$ cat config.mk
export PLATFORM = asap7
export DESIGN_NAME = mono_data_tx_emu
export DESIGN_NICKNAME = d
export VERILOG_FILES = /design/src/rtl/mono_data_tx_emu.sv
export SDC_FILE = /design/constraint.sdc
export NUM_CORES = 1
export LEC_CHECK = 0
export ABC_AREA = 1
export ABC_CLOCK_PERIOD_IN_PS = 890
export BUFFER_PORTS_ARGS = -buffer_cell BUFx2_ASAP7_75t_R
export CORE_UTILIZATION = 65
export CORNER = TC
export CTS_CLUSTER_DIAMETER = 50
export DETAILED_ROUTE_END_ITERATION = 12
export PLACE_DENSITY_LB_ADDON = 0.2
export SLEW_MARGIN = 30
export SYNTH_ARGS = -nofsm -noshare
export SYNTH_HDL_FRONTEND = slang
export SYNTH_SLANG_ARGS = --single-unit
$ cat constraint.sdc
# times in ps, capacitances in fF
create_clock -name CLK -period 890 [get_ports CLK]
set_input_delay 44.5 -clock CLK [delete_from_list [all_inputs] [get_ports CLK]]
set_output_delay 44.5 -clock CLK [all_outputs]
set_load 2 [all_outputs]
$ cat src/rtl/mono_data_tx_emu.sv
// Monolithic pixel data-transmitter emulator: hit FIFO, freeze snapshot and
// an MSB-first serializer driven by the receiver's READ/FREEZE handshake.
module mono_data_tx_emu #(
    parameter int DATA_BITS = 24,
    parameter int DEPTH     = 16
) (
    input  logic                 CLK,
    input  logic                 RST,
    input  logic                 EN,
    input  logic                 HIT_WR,
    input  logic [DATA_BITS-1:0] HIT_DATA,
    output logic                 HIT_FULL,
    input  logic                 FREEZE,
    input  logic                 READ,
    output logic                 TOKEN,
    output logic                 DATA,
    output logic                 BUSY,
    output logic [7:0]           LOST_CNT
);
    localparam int AW   = $clog2(DEPTH);
    localparam int CNTW = AW + 1;
    localparam int CW   = $clog2(DATA_BITS);

    localparam logic [1:0] ST_IDLE  = 2'd0;
    localparam logic [1:0] ST_LOAD  = 2'd1;
    localparam logic [1:0] ST_SHIFT = 2'd2;

    logic [DATA_BITS-1:0] mem_q [DEPTH];
    logic [AW-1:0]        wr_ptr_q, wr_ptr_d, rd_ptr_q, rd_ptr_d;
    logic [CNTW-1:0]      count_q, count_d, frz_cnt_q, frz_cnt_d;
    logic [7:0]           lost_q, lost_d;
    logic                 freeze_ff_q, freeze_prev_q, read_ff_q, read_prev_q;
    logic                 token_q, token_d;
    logic [1:0]           state_q, state_d;
    logic [DATA_BITS-1:0] sr_q, sr_d;
    logic [CW-1:0]        bit_cnt_q, bit_cnt_d;
    logic                 full, push, pop, read_evt, frz_rise, frz_fall;

    // NOTE: every signal assigned in always_comb gets a default first so no latch is inferred.
    always_comb begin
        full     = (count_q == CNTW'(DEPTH));
        pop      = (state_q == ST_LOAD);
        push     = EN & HIT_WR & (~full | pop);
        read_evt = read_ff_q & ~read_prev_q;
        frz_rise = freeze_ff_q & ~freeze_prev_q;
        frz_fall = ~freeze_ff_q & freeze_prev_q;

        wr_ptr_d = push ? wr_ptr_q + AW'(1) : wr_ptr_q;
        rd_ptr_d = pop  ? rd_ptr_q + AW'(1) : rd_ptr_q;
        count_d  = count_q + CNTW'(push) - CNTW'(pop);

        lost_d = lost_q;
        if (EN && HIT_WR && full && !pop && lost_q != 8'hFF) begin
            lost_d = lost_q + 8'd1;
        end

        // Snapshot excludes hits arriving on the snapshot cycle itself.
        frz_cnt_d = frz_cnt_q;
        if (pop && frz_cnt_q != '0) begin
            frz_cnt_d = frz_cnt_q - CNTW'(1);
        end
        if (frz_rise) begin
            frz_cnt_d = count_q - CNTW'(pop);
        end
        if (frz_fall) begin
            frz_cnt_d = '0;
        end

        token_d = freeze_ff_q ? (frz_cnt_q != '0) : (count_q != '0);

        state_d   = state_q;
        sr_d      = sr_q;
        bit_cnt_d = bit_cnt_q;
        case (state_q)
            ST_IDLE: begin
                if (read_evt && EN && freeze_ff_q && frz_cnt_q != '0) begin
                    state_d = ST_LOAD;
                end
            end
            ST_LOAD: begin
                sr_d      = mem_q[rd_ptr_q];
                bit_cnt_d = CW'(DATA_BITS - 1);
                state_d   = ST_SHIFT;
            end
            ST_SHIFT: begin
                sr_d = {sr_q[DATA_BITS-2:0], 1'b0};
                if (bit_cnt_q == '0) begin
                    state_d = ST_IDLE;
                end else begin
                    bit_cnt_d = bit_cnt_q - CW'(1);
                end
            end
            default: state_d = ST_IDLE;
        endcase
    end

    // NOTE: sequential state uses non-blocking assignments only, so every flop sees pre-edge values.
    always_ff @(posedge CLK) begin
        if (RST) begin
            wr_ptr_q      <= '0;
            rd_ptr_q      <= '0;
            count_q       <= '0;
            frz_cnt_q     <= '0;
            lost_q        <= '0;
            freeze_ff_q   <= 1'b0;
            freeze_prev_q <= 1'b0;
            read_ff_q     <= 1'b0;
            read_prev_q   <= 1'b0;
            token_q       <= 1'b0;
            state_q       <= ST_IDLE;
            sr_q          <= '0;
            bit_cnt_q     <= '0;
        end else begin
            wr_ptr_q      <= wr_ptr_d;
            rd_ptr_q      <= rd_ptr_d;
            count_q       <= count_d;
            frz_cnt_q     <= frz_cnt_d;
            lost_q        <= lost_d;
            freeze_ff_q   <= FREEZE;
            freeze_prev_q <= freeze_ff_q;
            read_ff_q     <= READ;
            read_prev_q   <= read_ff_q;
            token_q       <= token_d;
            state_q       <= state_d;
            sr_q          <= sr_d;
            bit_cnt_q     <= bit_cnt_d;
        end
    end

    // NOTE: the storage array is not reset; the pointers and occupancy define what is valid.
    always_ff @(posedge CLK) begin
        if (push) begin
            mem_q[wr_ptr_q] <= HIT_DATA;
        end
    end

    assign HIT_FULL = full;
    assign TOKEN    = token_q;
    assign DATA     = (state_q == ST_SHIFT) & sr_q[DATA_BITS-1];
    assign BUSY     = (state_q != ST_IDLE);
    assign LOST_CNT = lost_q;

endmodule
$ cat asap7_excerpts/config.mk
# From asap7/config.mk (excerpt)
# The design's config.mk overrides what is set with ?=.
export DONT_USE_CELLS          = *x1p*_ASAP7* *xp*_ASAP7*
export DONT_USE_CELLS          += SDF* ICG*
export MIN_ROUTING_LAYER       ?= M2
export MIN_CLK_ROUTING_LAYER   ?= M4
export MAX_ROUTING_LAYER       ?= M7
$ cat asap7_excerpts/tech.lef
# From asap7/lef/asap7_tech_1x_201209.lef (excerpt)
LAYER M1
  TYPE ROUTING ;
  DIRECTION VERTICAL ;
  PITCH 0.036 ;
  WIDTH 0.018 ;
END M1
LAYER M2
  TYPE ROUTING ;
  DIRECTION HORIZONTAL ;
  WIDTH 0.018 ;
  PITCH 0.045 0.036 ;
END M2
LAYER M3
  TYPE ROUTING ;
  DIRECTION VERTICAL ;
  PITCH 0.036 ;
  WIDTH 0.018 ;
END M3
LAYER M4
  TYPE ROUTING ;
  DIRECTION HORIZONTAL ;
  PITCH 0.048 ;
  WIDTH 0.024 ;
END M4
LAYER M5
  TYPE ROUTING ;
  DIRECTION VERTICAL ;
  PITCH 0.048 ;
  WIDTH 0.024 ;
END M5
LAYER M6
  TYPE ROUTING ;
  DIRECTION HORIZONTAL ;
  PITCH 0.064 ;
  WIDTH 0.032 ;
END M6
LAYER M7
  TYPE ROUTING ;
  DIRECTION VERTICAL ;
  PITCH 0.064 ;
  WIDTH 0.032 ;
  TYPE ROUTING ;
  DIRECTION VERTICAL ;
END M7
# From asap7/lef/asap7sc7p5t_28_R_1x_220121a.lef (excerpt)
SITE asap7sc7p5t
  CLASS CORE ;
  SIZE 0.054 BY 0.270 ;
END asap7sc7p5t
$ cat asap7_excerpts/setRC.tcl
# From asap7/setRC.tcl (excerpt)
# kohm/um and fF/um, for estimates until the routed wires are extracted.
set_layer_rc -layer M2 -resistance 4.62311E-02 -capacitance 1.84542E-01
set_layer_rc -layer M3 -resistance 3.63251E-02 -capacitance 1.53955E-01
set_layer_rc -layer M4 -resistance 2.03083E-02 -capacitance 1.89434E-01
set_layer_rc -layer M5 -resistance 1.93005E-02 -capacitance 1.71593E-01
set_layer_rc -layer M6 -resistance 1.18619E-02 -capacitance 1.76146E-01
set_layer_rc -layer M7 -resistance 1.25311E-02 -capacitance 1.47030E-01
set_wire_rc -signal -resistance 3.23151E-02 -capacitance 1.73323E-01
set_wire_rc -clock -resistance 5.13971E-02 -capacitance 1.44549E-01
$ cat asap7_excerpts/cells.lib
/* Excerpt of the cell library that the flow read, with its values unchanged. Cells: for some kinds
   of gate, the type with the most instances after synthesis of the first run. Some cells of the
   worst setup path after layout of the first run are included. Delay tables are given for some arcs
   of that path, cut to the rows and columns near its slews and loads. Further tables are examples,
   with their first few index points only. Units and nominal conditions, the same in each file, are
   given once. Other cells, attributes and tables are omitted. */
/* asap7/lib/NLDM/asap7sc7p5t_AO_RVT_TT_nldm_211120.lib.gz */
library (asap7sc7p5t_AO_RVT_TT_nldm_211120) {
  delay_model : table_lookup;
  capacitive_load_unit (1,ff);
  leakage_power_unit : "1pW";
  time_unit : "1ps";
  voltage_unit : "1V";
  nom_temperature : 25;
  nom_voltage : 0.7;
  operating_conditions (PVT_0P7V_25C) {
    process : 1;
    temperature : 25;
    voltage : 0.7;
  }
  cell (AO21x1_ASAP7_75t_R) {
    area : 0.08748;
    leakage_power () {
      value : 121.333;
    }
    pin (Y) {
      direction : output;
      function : "(A1 * A2) + (B)";
    }
    pin (A1) {
      direction : input;
      capacitance : 0.556025;
    }
    pin (A2) {
      direction : input;
      capacitance : 0.57002;
    }
    pin (B) {
      direction : input;
      capacitance : 0.570737;
    }
  }
}
/* asap7/lib/NLDM/asap7sc7p5t_INVBUF_RVT_TT_nldm_220122.lib.gz */
library (asap7sc7p5t_INVBUF_RVT_TT_nldm_211120) {
  lu_table_template (delay_template_7x7_x1) {
    variable_1 : input_net_transition;
    variable_2 : total_output_net_capacitance;
  }
  cell (BUFx10_ASAP7_75t_R) {
    area : 0.20412;
    pin (Y) {
      direction : output;
      function : "A";
      timing () {
        related_pin : "A";
        timing_sense : positive_unate;
        timing_type : combinational;
        cell_rise (delay_template_7x7_x1) {
          index_1 ("40, 80, 160, 320");
          index_2 ("46.08, 92.16");
          values ( \
            "49.6565, 68.8049", \
            "58.7507, 77.9199", \
            "71.3263, 90.4453", \
            "87.8187, 106.78" \
          );
        }
      }
    }
    pin (A) {
      direction : input;
      capacitance : 1.20694;
    }
  }
  cell (BUFx2_ASAP7_75t_R) {
    area : 0.0729;
    leakage_power () {
      value : 136.426;
    }
    pin (Y) {
      direction : output;
      function : "A";
    }
    pin (A) {
      direction : input;
      capacitance : 0.534279;
    }
  }
  cell (INVx1_ASAP7_75t_R) {
    area : 0.04374;
    leakage_power () {
      value : 51.1588;
    }
    pin (Y) {
      direction : output;
      function : "!A";
    }
    pin (A) {
      direction : input;
      capacitance : 0.619928;
    }
  }
}
/* asap7/lib/NLDM/asap7sc7p5t_OA_RVT_TT_nldm_211120.lib.gz */
library (asap7sc7p5t_OA_RVT_TT_nldm_211120) {
  power_lut_template (power_template_7x7_x1) {
    variable_1 : input_transition_time;
    variable_2 : total_output_net_capacitance;
  }
  cell (OAI21x1_ASAP7_75t_R) {
    area : 0.11664;
    leakage_power () {
      value : 140.085;
    }
    pin (Y) {
      direction : output;
      function : "(!A1 * !A2) + (!B)";
      internal_power () {
        related_pin : "B";
        when : "(!A1 * A2)";
        rise_power (power_template_7x7_x1) {
          index_1 ("5, 10, 20");
          index_2 ("0.72, 1.44");
          values ( \
            "0.340016, 0.343668", \
            "0.330112, 0.336726", \
            "0.325808, 0.327741" \
          );
        }
      }
    }
    pin (A1) {
      direction : input;
      capacitance : 1.1124;
    }
    pin (A2) {
      direction : input;
      capacitance : 0.952497;
    }
    pin (B) {
      direction : input;
      capacitance : 1.25069;
    }
  }
}
/* asap7/lib/NLDM/asap7sc7p5t_SEQ_RVT_TT_nldm_220123.lib */
library (asap7sc7p5t_SEQ_RVT_TT_nldm_220123) {
  lu_table_template (delay_template_7x7) {
    variable_1 : input_net_transition;
    variable_2 : total_output_net_capacitance;
  }
  power_lut_template (passive_power_template_7x1) {
    variable_1 : input_transition_time;
  }
  cell (DFFHQNx1_ASAP7_75t_R) {
    area : 0.2916;
    leakage_power () {
      value : 229.737;
    }
    pin (QN) {
      direction : output;
      function : "IQN";
      timing () {
        related_pin : "CLK";
        timing_sense : non_unate;
        timing_type : rising_edge;
        cell_rise (delay_template_7x7) {
          index_1 ("5, 10, 20");
          index_2 ("2.88, 5.76");
          values ( \
            "59.6949, 73.0025", \
            "61.4278, 74.7336", \
            "64.6866, 77.9935" \
          );
        }
      }
    }
    pin (CLK) {
      direction : input;
      capacitance : 0.474736;
      internal_power () {
        when : "(!D * !QN)";
        fall_power (passive_power_template_7x1) {
          index_1 ("5, 10, 20");
          values ( \
            "0.573837, 0.570405, 0.564506" \
          );
        }
      }
    }
    pin (D) {
      direction : input;
      capacitance : 0.558822;
    }
    ff (IQN,IQNN) {
      clocked_on : "CLK";
      next_state : "!D";
    }
  }
}
/* asap7/lib/NLDM/asap7sc7p5t_SIMPLE_RVT_TT_nldm_211120.lib.gz */
library (asap7sc7p5t_SIMPLE_RVT_TT_nldm_211120) {
  lu_table_template (delay_template_7x7_x1) {
    variable_1 : input_net_transition;
    variable_2 : total_output_net_capacitance;
  }
  cell (AND3x1_ASAP7_75t_R) {
    area : 0.08748;
    pin (Y) {
      direction : output;
      function : "(A * B * C)";
      timing () {
        related_pin : "A";
        timing_sense : positive_unate;
        timing_type : combinational;
        cell_rise (delay_template_7x7_x1) {
          index_1 ("20, 40, 80");
          index_2 ("5.76, 11.52, 23.04");
          values ( \
            "48.0587, 70.9473, 116.391", \
            "53.1461, 75.9972, 121.454", \
            "60.032, 83.1851, 128.678" \
          );
        }
      }
    }
    pin (A) {
      direction : input;
      capacitance : 0.589755;
    }
    pin (B) {
      direction : input;
      capacitance : 0.553015;
    }
    pin (C) {
      direction : input;
      capacitance : 0.55229;
    }
  }
  cell (NAND2x1_ASAP7_75t_R) {
    area : 0.08748;
    pin (Y) {
      direction : output;
      function : "(!A) + (!B)";
      timing () {
        related_pin : "B";
        timing_sense : negative_unate;
        timing_type : combinational;
        cell_rise (delay_template_7x7_x1) {
          index_1 ("160, 320");
          index_2 ("0.72, 1.44");
          values ( \
            "33.4962, 42.2914", \
            "47.5216, 58.9688" \
          );
        }
      }
    }
    pin (A) {
      direction : input;
      capacitance : 0.990183;
    }
    pin (B) {
      direction : input;
      capacitance : 0.990331;
    }
  }
  cell (NOR2x2_ASAP7_75t_R) {
    area : 0.1458;
    pin (Y) {
      direction : output;
      function : "(!A * !B)";
      timing () {
        related_pin : "B";
        timing_sense : negative_unate;
        timing_type : combinational;
        cell_rise (delay_template_7x7_x1) {
          index_1 ("20, 40, 80");
          index_2 ("2.88, 5.76");
          values ( \
            "16.01, 21.7877", \
            "20.4957, 27.949", \
            "26.5314, 36.6688" \
          );
        }
      }
    }
    pin (A) {
      direction : input;
      capacitance : 1.93079;
    }
    pin (B) {
      direction : input;
      capacitance : 2.05083;
    }
  }
}
# --- The excerpt's cells in the synthesized netlist of the first run ---
synth_cell_usage:
  columns: ["cell_type", "n", "area_um2"]
  rows:
  - ["AO21x1", 575, 50.301]
  - ["OAI21x1", 457, 53.304]
  - ["DFFHQNx1", 450, 131.220]
  - ["INVx1", 164, 7.173]
  - ["BUFx2", 154, 11.227]
  - ["NAND2x1", 122, 10.673]
  - ["AND3x1", 39, 3.412]
  - ["NOR2x2", 3, 0.437]
  - ["other types (23)", 445, 51.234]
  - ["total", 2409, 318.981]

# --- Worst setup path after layout of the first run, arc by arc ---
# With extracted wires. A load is pins plus wire; the timer also models wire resistance, so a delay can differ from the table's value at that load.
layout_path_start:
  kind: "register to register"
  launch_clock_arrival_ps: 99.4
layout_path_arcs:
  columns: ["cell_type", "arc", "edge_in_out", "wire_delay_in_ps", "input_slew_ps", "fanout", "output_load_fF", "cell_delay_ps", "t_out_ps"]
  rows:
  - ["DFFHQNx1", "CLK to QN", "rise to rise", 0.0, 18.2, 7, 5.30, 75.1, 174.6]
  - ["INVx1", "A to Y", "rise to fall", 0.1, 58.7, 2, 1.65, 21.7, 196.3]
  - ["NOR2x1", "B to Y", "fall to rise", 0.1, 24.7, 1, 0.69, 12.9, 209.4]
  - ["BUFx3", "A to Y", "rise to rise", 0.1, 15.6, 29, 38.49, 60.7, 270.1]
  - ["NOR2x2", "A to Y", "rise to fall", 2.1, 129.8, 2, 3.26, 37.1, 309.3]
  - ["NOR2x2", "B to Y", "fall to rise", 0.2, 39.0, 6, 4.35, 23.9, 333.4]
  - ["AND3x1", "A to Y", "rise to rise", 0.4, 30.9, 13, 11.73, 72.0, 405.7]
  - ["BUFx10", "A to Y", "rise to rise", 3.7, 114.6, 87, 83.84, 58.4, 467.8]
  - ["NAND2x2", "B to Y", "rise to fall", 44.4, 160.1, 27, 37.61, 100.0, 612.1]
  - ["NAND2x1", "B to Y", "fall to rise", 22.6, 180.6, 1, 1.31, 42.7, 677.4]
  - ["OAI21x1", "B to Y", "rise to fall", 0.1, 46.8, 1, 0.61, 16.2, 693.7]
layout_path_end:
  arrival_time_ps: 693.7
  required_ps: 978.9
  setup_slack_ps: 285.1

==> results of run 1 <==
[cells in the final DEF (no fill, tap or decap), drive strengths merged, types with 10 or more instances in the layout]
| cell | count |
|---|---|
| AOI21 | 157 |
| AO21 | 585 |
| NAND2 | 137 |
| BUF | 151 |
| AOI22 | 24 |
| OAI22 | 10 |
| INV | 169 |
| DFFHQN | 450 |
| NOR2 | 46 |
| OA21 | 81 |
| OAI21 | 457 |
| AND3 | 39 |
| AND2 | 15 |
[per-layer routing]
metal | track usage [%] | vias up | routed length (µm)
M4 | 2.77 | 100 | 900
M1 | - | 8066 | -
M6 | 0 | 0 | 2
M3 | 30.0 | 1520 | 3520
M7 | 0 | - | 0
M2 | 34.8 | 12216 | 2530
M5 | 1.86 | 4 | 111
[cell type report]
type / count / area, µm² / area share (%)
clock buffer: 38 / 10.0 / 3.06
clock inverter: 4 / 0.365 / 0.112
inverter: 165 / 7.33 / 2.25
multi-input combinational: 1564 / 160 / 48.9
sequential: 450 / 131 / 40.2
tap: 162 / 4.72 / 1.45
timing repair buffer: 113 / 13.0 / 3.97
[critical path: cells and delay by family, from the launching register on]
kind                   cells  cell delay [ps]
buffers and inverters      3              141
AOI/OAI and AO/OA          1               16
DFF                        1               75
and+or+nand+nor            6              288
[state kept, by name, summed over array words and instances (netlist names), named ones only]
name,flops
frz_cnt_q,5
rd_ptr_q,4
bit_cnt_q,5
LOST_CNT,8
count_q,5
wr_ptr_q,4
state_q,2
sr_q,24
read_ff_q,1
read_prev_q,1
freeze_prev_q,1
mem_q,384
freeze_ff_q,1
TOKEN,1
[power by group]
part	total (µW)	switching, µW	leakage [µW]	internal (µW)
Sequential	687	21.5	0.0980	665
Combinational	163	91.3	0.204	71.6
Clock	446	209	0.0159	237
Total	1300	322	0.318	973
[per-stage QoR]
| step | cells | hold slack [ps] | cell area [µm²] | utilization (%) |
|---|---|---|---|---|
| floorplan | 2409 | 50.4 | 319 | - |
| CTS | 2465 | 9.93 | 321 | 66.5 |
| detailed placement | 2416 | 52.1 | 310 | 64.3 |
| global placement | 2409 | 51.7 | 309 | 64.0 |
| global route | 2496 | 3.87 | 327 | 67.6 |
| finish | 2496 | 1.75 | 327 | 67.6 |
[worst min path at each step]
stage | depth (start not counted) | end | slack, ps | from
global placement | 1 | read_prev_q$_SDFF_PP0_ | 52 | read_ff_q$_SDFF_PP0_
floorplan | 1 | read_prev_q$_SDFF_PP0_ | 50 | read_ff_q$_SDFF_PP0_
detailed placement | 1 | read_prev_q$_SDFF_PP0_ | 52 | read_ff_q$_SDFF_PP0_
global route | 4 | count_q[3]$_SDFF_PP0_ | 4 | RST
finish | 4 | count_q[3]$_SDFF_PP0_ | 2 | RST
CTS | 4 | state_q[0]$_SDFFE_PP0P_ | 10 | EN
[cells by family (layout without fill, tap and decap cells)]
logic type,Yosys count,after routing
xor+xnor,2,2
buf+inv,395,320
flops,450,450
compound gates,1318,1318
simple gates,243,243
fa+ha+maj,1,1
==> results.sh, run 1 <==
export IMPL_io_buffers=41
export IMPL_fillerInstances=2461
export IMPL_status="finished clean"
export IMPL_overflow=0
export IMPL_endpoint="mem_q[3][14]$_DFFE_PP_"
export IMPL_crit_arrival_ps=694
export IMPL_syn_nets=2440
export IMPL_synth_async_reset_ratio_pct=0
export IMPL_relSlewSlack_pct=24.1
export IMPL_yosysTopAreaCell="DFFHQNx1"
export IMPL_yosysWarnings=1
export IMPL_ys_ff_latch=450
export IMPL_worstHoldPathType="in -> reg"
export IMPL_cap_violations=0
export IMPL_syn_avg_cell_area_um2=0.132
export IMPL_synth_comb_area_leader="compound AO/OA/AOI/OAI gates"
export IMPL_cts_buffers=25
export IMPL_syn_area_um2=319
export IMPL_crit_top_cell="NOR2x2"
export IMPL_synth_main_ff_cell="DFFHQNx1"
export IMPL_grt_pass1_wl_mm=10.8
export IMPL_synth_most_common_cell="AO21x1"
export IMPL_cp_slowest_cell="NAND2x2"
export IMPL_p_total_uw=1300
export IMPL_syn_inst=2409
export IMPL_startpoint_type="flip-flop"
export IMPL_maxSlewViolCount=0
export IMPL_fin_worst_skew_ps=12.9
export IMPL_hold_violations=0
export IMPL_fin_crit_ps=605
export IMPL_yosys_area_share_simple_pct=7.07
export IMPL_dp_worst_setup_slack_ps=313
export IMPL_cts_setup_buffers=0
export IMPL_timing_rr_end="mem_q[3][14]$_DFFE_PP_"
export IMPL_cp_max_fo=87
export IMPL_gp_congestion=0.565
export IMPL_rows=81
export IMPL_p_per_area_mw_per_mm2=3970
export IMPL_p_leak_uw=0.318
export IMPL_diodes=0
export IMPL_hpwlAfterDp_mm=4.10
export IMPL_clockBufferDepth=3
export IMPL_cts_sinks=450
export IMPL_cts_resized=0
export IMPL_vias=21906
export IMPL_ant_nets=0
export IMPL_htreeDepth=1
export IMPL_slowest_delay_ps=100
export IMPL_worstSetupPathType="reg -> reg"
export IMPL_worst_setup_path_end_kind="flip-flop"
export IMPL_synthTopCellsByCount="575 x AO21x1, 457 x OAI21x1, 450 x DFFHQNx1"
export IMPL_drc=0
export IMPL_path_cells="INVx1, NOR2x1, BUFx3, NOR2x2, NOR2x2, AND3x1, BUFx10, NAND2x2, NAND2x1, OAI21x1"
export IMPL_rrSetupSlack_ps=285
export IMPL_fmax_mhz=1650
export IMPL_finalWirelength_mm=7.07
export IMPL_dieArea_um2=583
export IMPL_hold_buffers=7
export IMPL_rsz0062_at_grt="false"
export IMPL_critPathRequiredTime_ps=979
export IMPL_avgViaCountPerCell=8.78
export IMPL_startpoint="state_q[1]$_SDFFE_PP0P_"
export IMPL_nets=2350
export IMPL_drt_initial_drc_count=369
export IMPL_drive_gt1_share_pct=12.5
export IMPL_grt_max_degree=136
export IMPL_initial_utilization_pct=66.0
export IMPL_syn_to_final_growth_pct=2.36
export IMPL_avgRoutedWirePerCell_um=2.83
export IMPL_die_w_um=24.2
export IMPL_grt_pass1_vias=19502
export IMPL_clockRootBuffer="BUFx8"
export IMPL_coreArea_um2=483
export IMPL_yosysUniqueCellTypes=31
export IMPL_worst_pin_slew_ps=243
export IMPL_synth_compound_area_share_pct=42.9
export IMPL_fin_crit_sh_pct=68.0
export IMPL_grt_total_usage_pct=14.3
export IMPL_first_pass_iters=4
export IMPL_setup_tns_ps=0
export IMPL_layout_setup_ws_ps=285
export IMPL_irDropWorstVdd_v=0.00398
export IMPL_yosysTopAreaCellShare_pct=41.1
export IMPL_cts_tree="done"
export IMPL_synth_seq_area_share_pct=41.1
export IMPL_synth_area_leaders="DFFHQNx1 41%, OAI21x1 17%, AO21x1 16%, AOI21x1 5.7%, BUFx2 3.5%"
export IMPL_timing_rr_start="state_q[1]$_SDFFE_PP0P_"
export IMPL_die_h_um=24.2
export IMPL_finalSetupViolations=0
export IMPL_synth_xor_area_share_pct=0.101
export IMPL_clkLatencyLatePin_ps=100
export IMPL_ioPinCount=42
export IMPL_synthAdderAreaFrac_pct=0.0640
export IMPL_reg2reg_depth=10
export IMPL_path_clk_slew_ps=20
Power figures use the tool's default switching activity.
==> run 2: changes to the inputs <==
--- a/config.mk
+++ b/config.mk
@@ -5,10 +5,10 @@
 export SDC_FILE = /design/constraint.sdc
 export NUM_CORES = 1
 export LEC_CHECK = 0
-export ABC_AREA = 1
-export ABC_CLOCK_PERIOD_IN_PS = 890
+export ABC_AREA = 0
+export ABC_CLOCK_PERIOD_IN_PS = 515
 export BUFFER_PORTS_ARGS = -buffer_cell BUFx2_ASAP7_75t_R
-export CORE_UTILIZATION = 65
+export CORE_UTILIZATION = 57
 export CORNER = TC
 export CTS_CLUSTER_DIAMETER = 50
 export DETAILED_ROUTE_END_ITERATION = 12
==> constraint.sdc (replaced) <==
# times in ps, capacitances in fF
create_clock -name CLK -period 515 [get_ports CLK]
set_input_delay 25.75 -clock CLK [delete_from_list [all_inputs] [get_ports CLK]]
set_output_delay 25.75 -clock CLK [all_outputs]
set_load 2 [all_outputs]
==> results.sh, run 2 <==
export IMPL_clockRootBuffer="BUFx8"
export IMPL_worst_pin_slew_ps=194
export IMPL_syn_to_final_growth_pct=3.77
export IMPL_die_h_um=25.3
export IMPL_cp_max_fo=48
export IMPL_finalSetupViolations=0
export IMPL_fin_worst_skew_ps=13.4
export IMPL_p_sw_share_pct=23.7
export IMPL_avgRoutedWirePerCell_um=2.42
export IMPL_cts_sinks=450
export IMPL_initial_utilization_pct=57.5
export IMPL_hpwlAfterDp_mm=3.68
export IMPL_ioPinCount=42
export IMPL_synthAdderAreaFrac_pct=0.0657
export IMPL_yosysUniqueCellTypes=34
export IMPL_finalWirelength_mm=6.26
export IMPL_syn_area_um2=311
export IMPL_p_per_area_mw_per_mm2=7210
export IMPL_rows=86
export IMPL_hold_end="LOST_CNT[0]$_SDFFE_PP0P_"
export IMPL_synth_area_leaders="DFFHQNx1 42%, NAND2x1 16%, OA21x2 13%, OA211x2 7.8%, OR3x1 3.2%"
export IMPL_relSlewSlack_pct=39.4
export IMPL_first_pass_iters=4
export IMPL_grt_pass1_wl_mm=9.68
export IMPL_ys_ff_latch=450
export IMPL_syn_avg_cell_area_um2=0.129
export IMPL_die_w_um=25.3
export IMPL_cts_setup_buffers=0
export IMPL_hold_violations=0
export IMPL_worstSetupPathType="reg -> reg"
export IMPL_final_common_cell="NAND2x1"
export IMPL_irDropWorstVdd_v=0.00334
export IMPL_path_cells="AND4x2, OA211x2, OR3x1, BUFx3, OA21x2"
export IMPL_power_frac_seq_pct=52.9
export IMPL_setup_tns_ps=0
export IMPL_synthTopCellsByCount="585 x NAND2x1, 450 x DFFHQNx1, 396 x OA21x2"
export IMPL_worstHoldPathType="in -> reg"
export IMPL_vias=20704
export IMPL_largest_register_ffs=384
export IMPL_clockBufferDepth=3
export IMPL_cap_violations=0
export IMPL_maxSlewViolCount=0
export IMPL_grt_total_usage_pct=11.5
export IMPL_reg2reg_depth=5
export IMPL_dieArea_um2=642
export IMPL_diodes=0
export IMPL_syn_inst=2409
export IMPL_synth_main_ff_cell="DFFHQNx1"
export IMPL_p_total_uw=2320
export IMPL_drc=0
export IMPL_cp_slowest_cell="DFFHQNx1"
export IMPL_synth_compound_area_share_pct=24.9
export IMPL_yosysTopAreaCellShare_pct=42.3
export IMPL_fin_crit_sh_pct=79.1
export IMPL_nets=2421
export IMPL_synth_seq_area_share_pct=42.3
export IMPL_synth_comb_area_leader="compound AO/OA/AOI/OAI gates"
export IMPL_drive_gt1_share_pct=37.9
export IMPL_timing_rr_start="count_q[1]$_SDFF_PP0_"
export IMPL_critPathRequiredTime_ps=595
export IMPL_gp_congestion=0.555
export IMPL_startpoint_type="flip-flop"
export IMPL_hold_start="HIT_WR"
export IMPL_worst_setup_path_end_kind="flip-flop"
export IMPL_avgViaCountPerCell=8.02
export IMPL_finish_instance_area_um2=322
export IMPL_fillerInstances=2730
export IMPL_clkLatencyLatePin_ps=100
export IMPL_combPwrFrac_pct=12.9
export IMPL_ant_nets=0
export IMPL_rsz0062_at_grt="false"
export IMPL_path_clk_slew_ps=19
export IMPL_drt_initial_drc_count=451
export IMPL_internal_power_uw=1770
export IMPL_synth_async_reset_ratio_pct=0
export IMPL_crit_arrival_ps=487
export IMPL_p_leak_uw=0.315
export IMPL_hold_buffers=66
export IMPL_grt_max_degree=67
export IMPL_fin_crit_ps=407
export IMPL_yosysWarnings=1
export IMPL_p_sw_uw=550
export IMPL_multi_input_area_um2=152
export IMPL_register_area_um2=131
export IMPL_timing_rr_end="mem_q[2][4]$_DFFE_PP_"
export IMPL_cts_resized=0
export IMPL_yosysTopAreaCell="DFFHQNx1"
export IMPL_cts_buffers=25
export IMPL_synth_most_common_cell="NAND2x1"
export IMPL_status="finished clean"
export IMPL_rrSetupSlack_ps=108
export IMPL_overflow=0
export IMPL_startpoint="count_q[1]$_SDFF_PP0_"
export IMPL_final_cell_mix="585 x NAND2x1, 447 x DFFHQNx1, 396 x OA21x2, 213 x INVx1, 207 x OA211x2"
export IMPL_cts_tree="done"
export IMPL_post_dp_cell_area_um2=306
export IMPL_htreeDepth=1
export IMPL_syn_nets=2440
export IMPL_synth_xor_area_share_pct=0.878
export IMPL_yosys_area_share_simple_pct=23.0
export IMPL_coreArea_um2=540
export IMPL_fmax_mhz=2460
export IMPL_top_register="mem_q"
export IMPL_clkPwrFrac_pct=34.3
export IMPL_slowest_delay_ps=88
export IMPL_io_buffers=41
export IMPL_grt_pass1_vias=18239
export IMPL_min_path_cells=5
[run 2: metrics by stage]
stage | hold WS, ps | cells | utilization, % | setup WS (ps)
after detailed placement | 49.0 | 2467 | 56.7 | 123
after CTS | 0.361 | 2579 | 59.6 | 117
after floorplan | 23.3 | 2409 | - | 159
after global routing | 1.91 | 2581 | 59.6 | 101
after global placement | 48.8 | 2465 | 56.5 | 128
final | 2.60 | 2581 | 59.6 | 108
[run 2: power by group through the flow]
stage	combinational (µW)	clock, µW	sequential, µW
2_1_floorplan	267	0	1260
3_3_place_gp	284	0	1260
3_5_place_dp	288	0	1260
4_1_cts	298	799	1230
5_1_grt	314	827	1230
6_report	299	796	1230
[run 2: kinds of logic (layout without fill, tap and decap cells)]
logic type               Yosys count  count (layout)
buffers and inverters            418             418
XOR/XNOR                          17              17
AND/OR/NAND/NOR                  812             812
AO/OA/AOI/OAI                    711             711
flip-flops                       450             450
adder cells (fa/ha/maj)            1               1
[run 2: worst max-delay path by stage]
stage / end
after floorplan: count_q[4]$_SDFF_PP0_
after global placement: mem_q[2][13]$_DFFE_PP_
after detailed placement: mem_q[2][4]$_DFFE_PP_
after CTS: mem_q[2][8]$_DFFE_PP_
after global routing: mem_q[2][4]$_DFFE_PP_
final: mem_q[2][4]$_DFFE_PP_
[run 2: metal layers]
layer / up-vias / global-route usage, % / wire length, µm
M7: - / 0 / 0
M6: 0 / 0 / 0
M5: 0 / 1.29 / 73
M4: 55 / 2.12 / 665
M3: 1097 / 23.3 / 3000
M2: 11580 / 29.3 / 2520
M1: 7972 / - / -
[run 2: area by class of cell]
type                       instances  share of cell area, %
multi-input combinational       1541                   47.1
sequential                       450                   40.7
timing repair buffer             158                   4.29
clock buffer                      39                   3.18
inverter                         214                   2.91
tap                              172                   1.56
clock inverter                     7                  0.208
[run 2: worst max-delay path: cells and delay by family, from the launching register on]
kind | cells | cell delay, ps
buffers and inverters | 1 | 68
DFF | 1 | 88
AOI/OAI and AO/OA | 2 | 111
and+or+nand+nor | 2 | 87
==> run 3: changes to the inputs <==
--- a/config.mk
+++ b/config.mk
@@ -6,9 +6,9 @@
 export NUM_CORES = 1
 export LEC_CHECK = 0
 export ABC_AREA = 0
-export ABC_CLOCK_PERIOD_IN_PS = 515
+export ABC_CLOCK_PERIOD_IN_PS = 410
 export BUFFER_PORTS_ARGS = -buffer_cell BUFx2_ASAP7_75t_R
-export CORE_UTILIZATION = 57
+export CORE_UTILIZATION = 63
 export CORNER = TC
 export CTS_CLUSTER_DIAMETER = 50
 export DETAILED_ROUTE_END_ITERATION = 12
==> constraint.sdc (replaced) <==
# times in ps, capacitances in fF
create_clock -name CLK -period 410 [get_ports CLK]
set_input_delay 20.5 -clock CLK [delete_from_list [all_inputs] [get_ports CLK]]
set_output_delay 20.5 -clock CLK [all_outputs]
set_load 2 [all_outputs]
==> results.sh, run 3 (synthesis results as in run 2) <==
export IMPL_status="finished, violations left"
export IMPL_violations="setup timing"
export IMPL_grt_max_degree=113
export IMPL_finalWirelength_mm=6.38
export IMPL_diodes=0
export IMPL_nets=2429
export IMPL_critPathRequiredTime_ps=501
export IMPL_drive_gt1_share_pct=38.0
export IMPL_worstSetupPathType="reg -> reg"
export IMPL_fmax_mhz=2340
export IMPL_fin_crit_ps=427
export IMPL_path_clk_slew_ps=18
export IMPL_whs_ps=2.45
export IMPL_coreArea_um2=484
export IMPL_startpoint_type="flip-flop"
export IMPL_ioPinCount=42
export IMPL_cap_violations=0
export IMPL_layout_setup_ws_ps=-17.0
export IMPL_drt_initial_drc_count=420
export IMPL_fillerInstances=2535
export IMPL_cts_setup_buffers=0
export IMPL_final_cell_mix="585 x NAND2x1, 447 x DFFHQNx1, 396 x OA21x2, 213 x INVx1, 207 x OA211x2"
export IMPL_htreeDepth=1
export IMPL_hold_violations=0
export IMPL_grt_total_usage_pct=12.9
export IMPL_clkLatencyLatePin_ps=98
export IMPL_dieArea_um2=586
export IMPL_p_per_area_mw_per_mm2=9130
export IMPL_finish_instance_area_um2=323
export IMPL_irDropWorstVdd_v=0.00437
export IMPL_initial_utilization_pct=64.1
export IMPL_worstHoldPathType="in -> reg"
export IMPL_maxSlewViolCount=0
export IMPL_clockBufferDepth=3
export IMPL_final_common_cell="NAND2x1"
export IMPL_reg2reg_depth=5
export IMPL_avgRoutedWirePerCell_um=2.48
export IMPL_post_dp_cell_area_um2=307
export IMPL_crit_arrival_ps=518
export IMPL_hpwlAfterDp_mm=3.84
export IMPL_gp_congestion=0.550
export IMPL_largest_register_ffs=384
export IMPL_syn_to_final_growth_pct=4.04
export IMPL_top_register="mem_q"
export IMPL_rsz0062_at_grt="false"
export IMPL_first_pass_iters=5
export IMPL_p_leak_uw=0.317
export IMPL_rows=81
export IMPL_relSlewSlack_pct=10.7
export IMPL_die_w_um=24.2
export IMPL_fin_crit_sh_pct=104
export IMPL_avgViaCountPerCell=8.10
export IMPL_vias=20885
export IMPL_cts_tree="done"
export IMPL_grt_pass1_vias=18490
export IMPL_ant_nets=0
export IMPL_cts_sinks=450
export IMPL_overflow=0
export IMPL_worst_setup_path_end_kind="flip-flop"
export IMPL_grt_pass1_wl_mm=9.81
export IMPL_cp_max_fo=112
export IMPL_fin_worst_skew_ps=10.7
export IMPL_finalSetupViolations=5
export IMPL_clockRootBuffer="BUFx8"
export IMPL_drc=0
export IMPL_worst_pin_slew_ps=286
export IMPL_die_h_um=24.2
export IMPL_io_buffers=41
export IMPL_p_total_uw=2950
export IMPL_min_path_cells=4
export IMPL_cts_buffers=25
run 3: final cells by class:
cell class | instances | area (µm²) | area share, %
Clock inverter | 5 | 0.729 | 0.226
Timing Repair Buffer | 166 | 14.3 | 4.44
Sequential cell | 450 | 131 | 40.6
Multi-Input combinational cell | 1541 | 152 | 47.0
Clock buffer | 40 | 10.8 | 3.35
Inverter | 214 | 9.37 | 2.90
Tap cell | 162 | 4.72 | 1.46
run 3: path summary, 6_finish.rpt:
kind                                           start                        to  slack (ps)
worst max-delay path                       flip-flop      sr_q[4]$_SDFFE_PP0P_         -17
worst min-delay path                             RST  wr_ptr_q[3]$_SDFFE_PP0P_           2
worst max register to register             flip-flop      sr_q[4]$_SDFFE_PP0P_         -17
worst min register to register  read_ff_q$_SDFF_PP0_    read_prev_q$_SDFF_PP0_          52
run 3: where the power goes:
group	total (µW)	switching (µW)	internal [µW]
logic	380	142	237
clock network	1030	466	563
registers	1540	85.7	1460
total	2950	694	2260
run 3: per-stage QoR:
step	TNS [ps]	setup slack, ps	util [%]	cells
floorplan	0	54.1	-	2409
global placement	0	65.9	63.3	2466
detailed placement	0	61.4	63.3	2466
CTS	0	59.3	66.7	2578
global route	0	30.4	66.7	2578
finish	-45.3	-17.0	66.7	2578
run 3: layer usage:
| layer | wire length [µm] | vias up | global-route usage (%) |
|---|---|---|---|
| M6 | 0 | 0 | 0 |
| M7 | 0 | - | 0 |
| M4 | 816 | 70 | 2.58 |
| M2 | 2410 | 11541 | 32.2 |
| M3 | 3080 | 1287 | 26.4 |
| M1 | - | 7987 | - |
| M5 | 79 | 0 | 1.47 |
run 3: repair_timing:
item | 4_1_cts | 5_1_grt
hold buffers | 67 | 0
gates resized for setup | 0 | 0
hold endpoints to repair | 400 | 0
setup endpoints to repair | 0 | 0
run 3: worst max-delay path: stages, from the launching register on:
cell      delay [ps]
DFFHQNx3          95
BUFx24            47
OA211x2           83
OR3x1             34
AO33x2            47
AO21x1            25
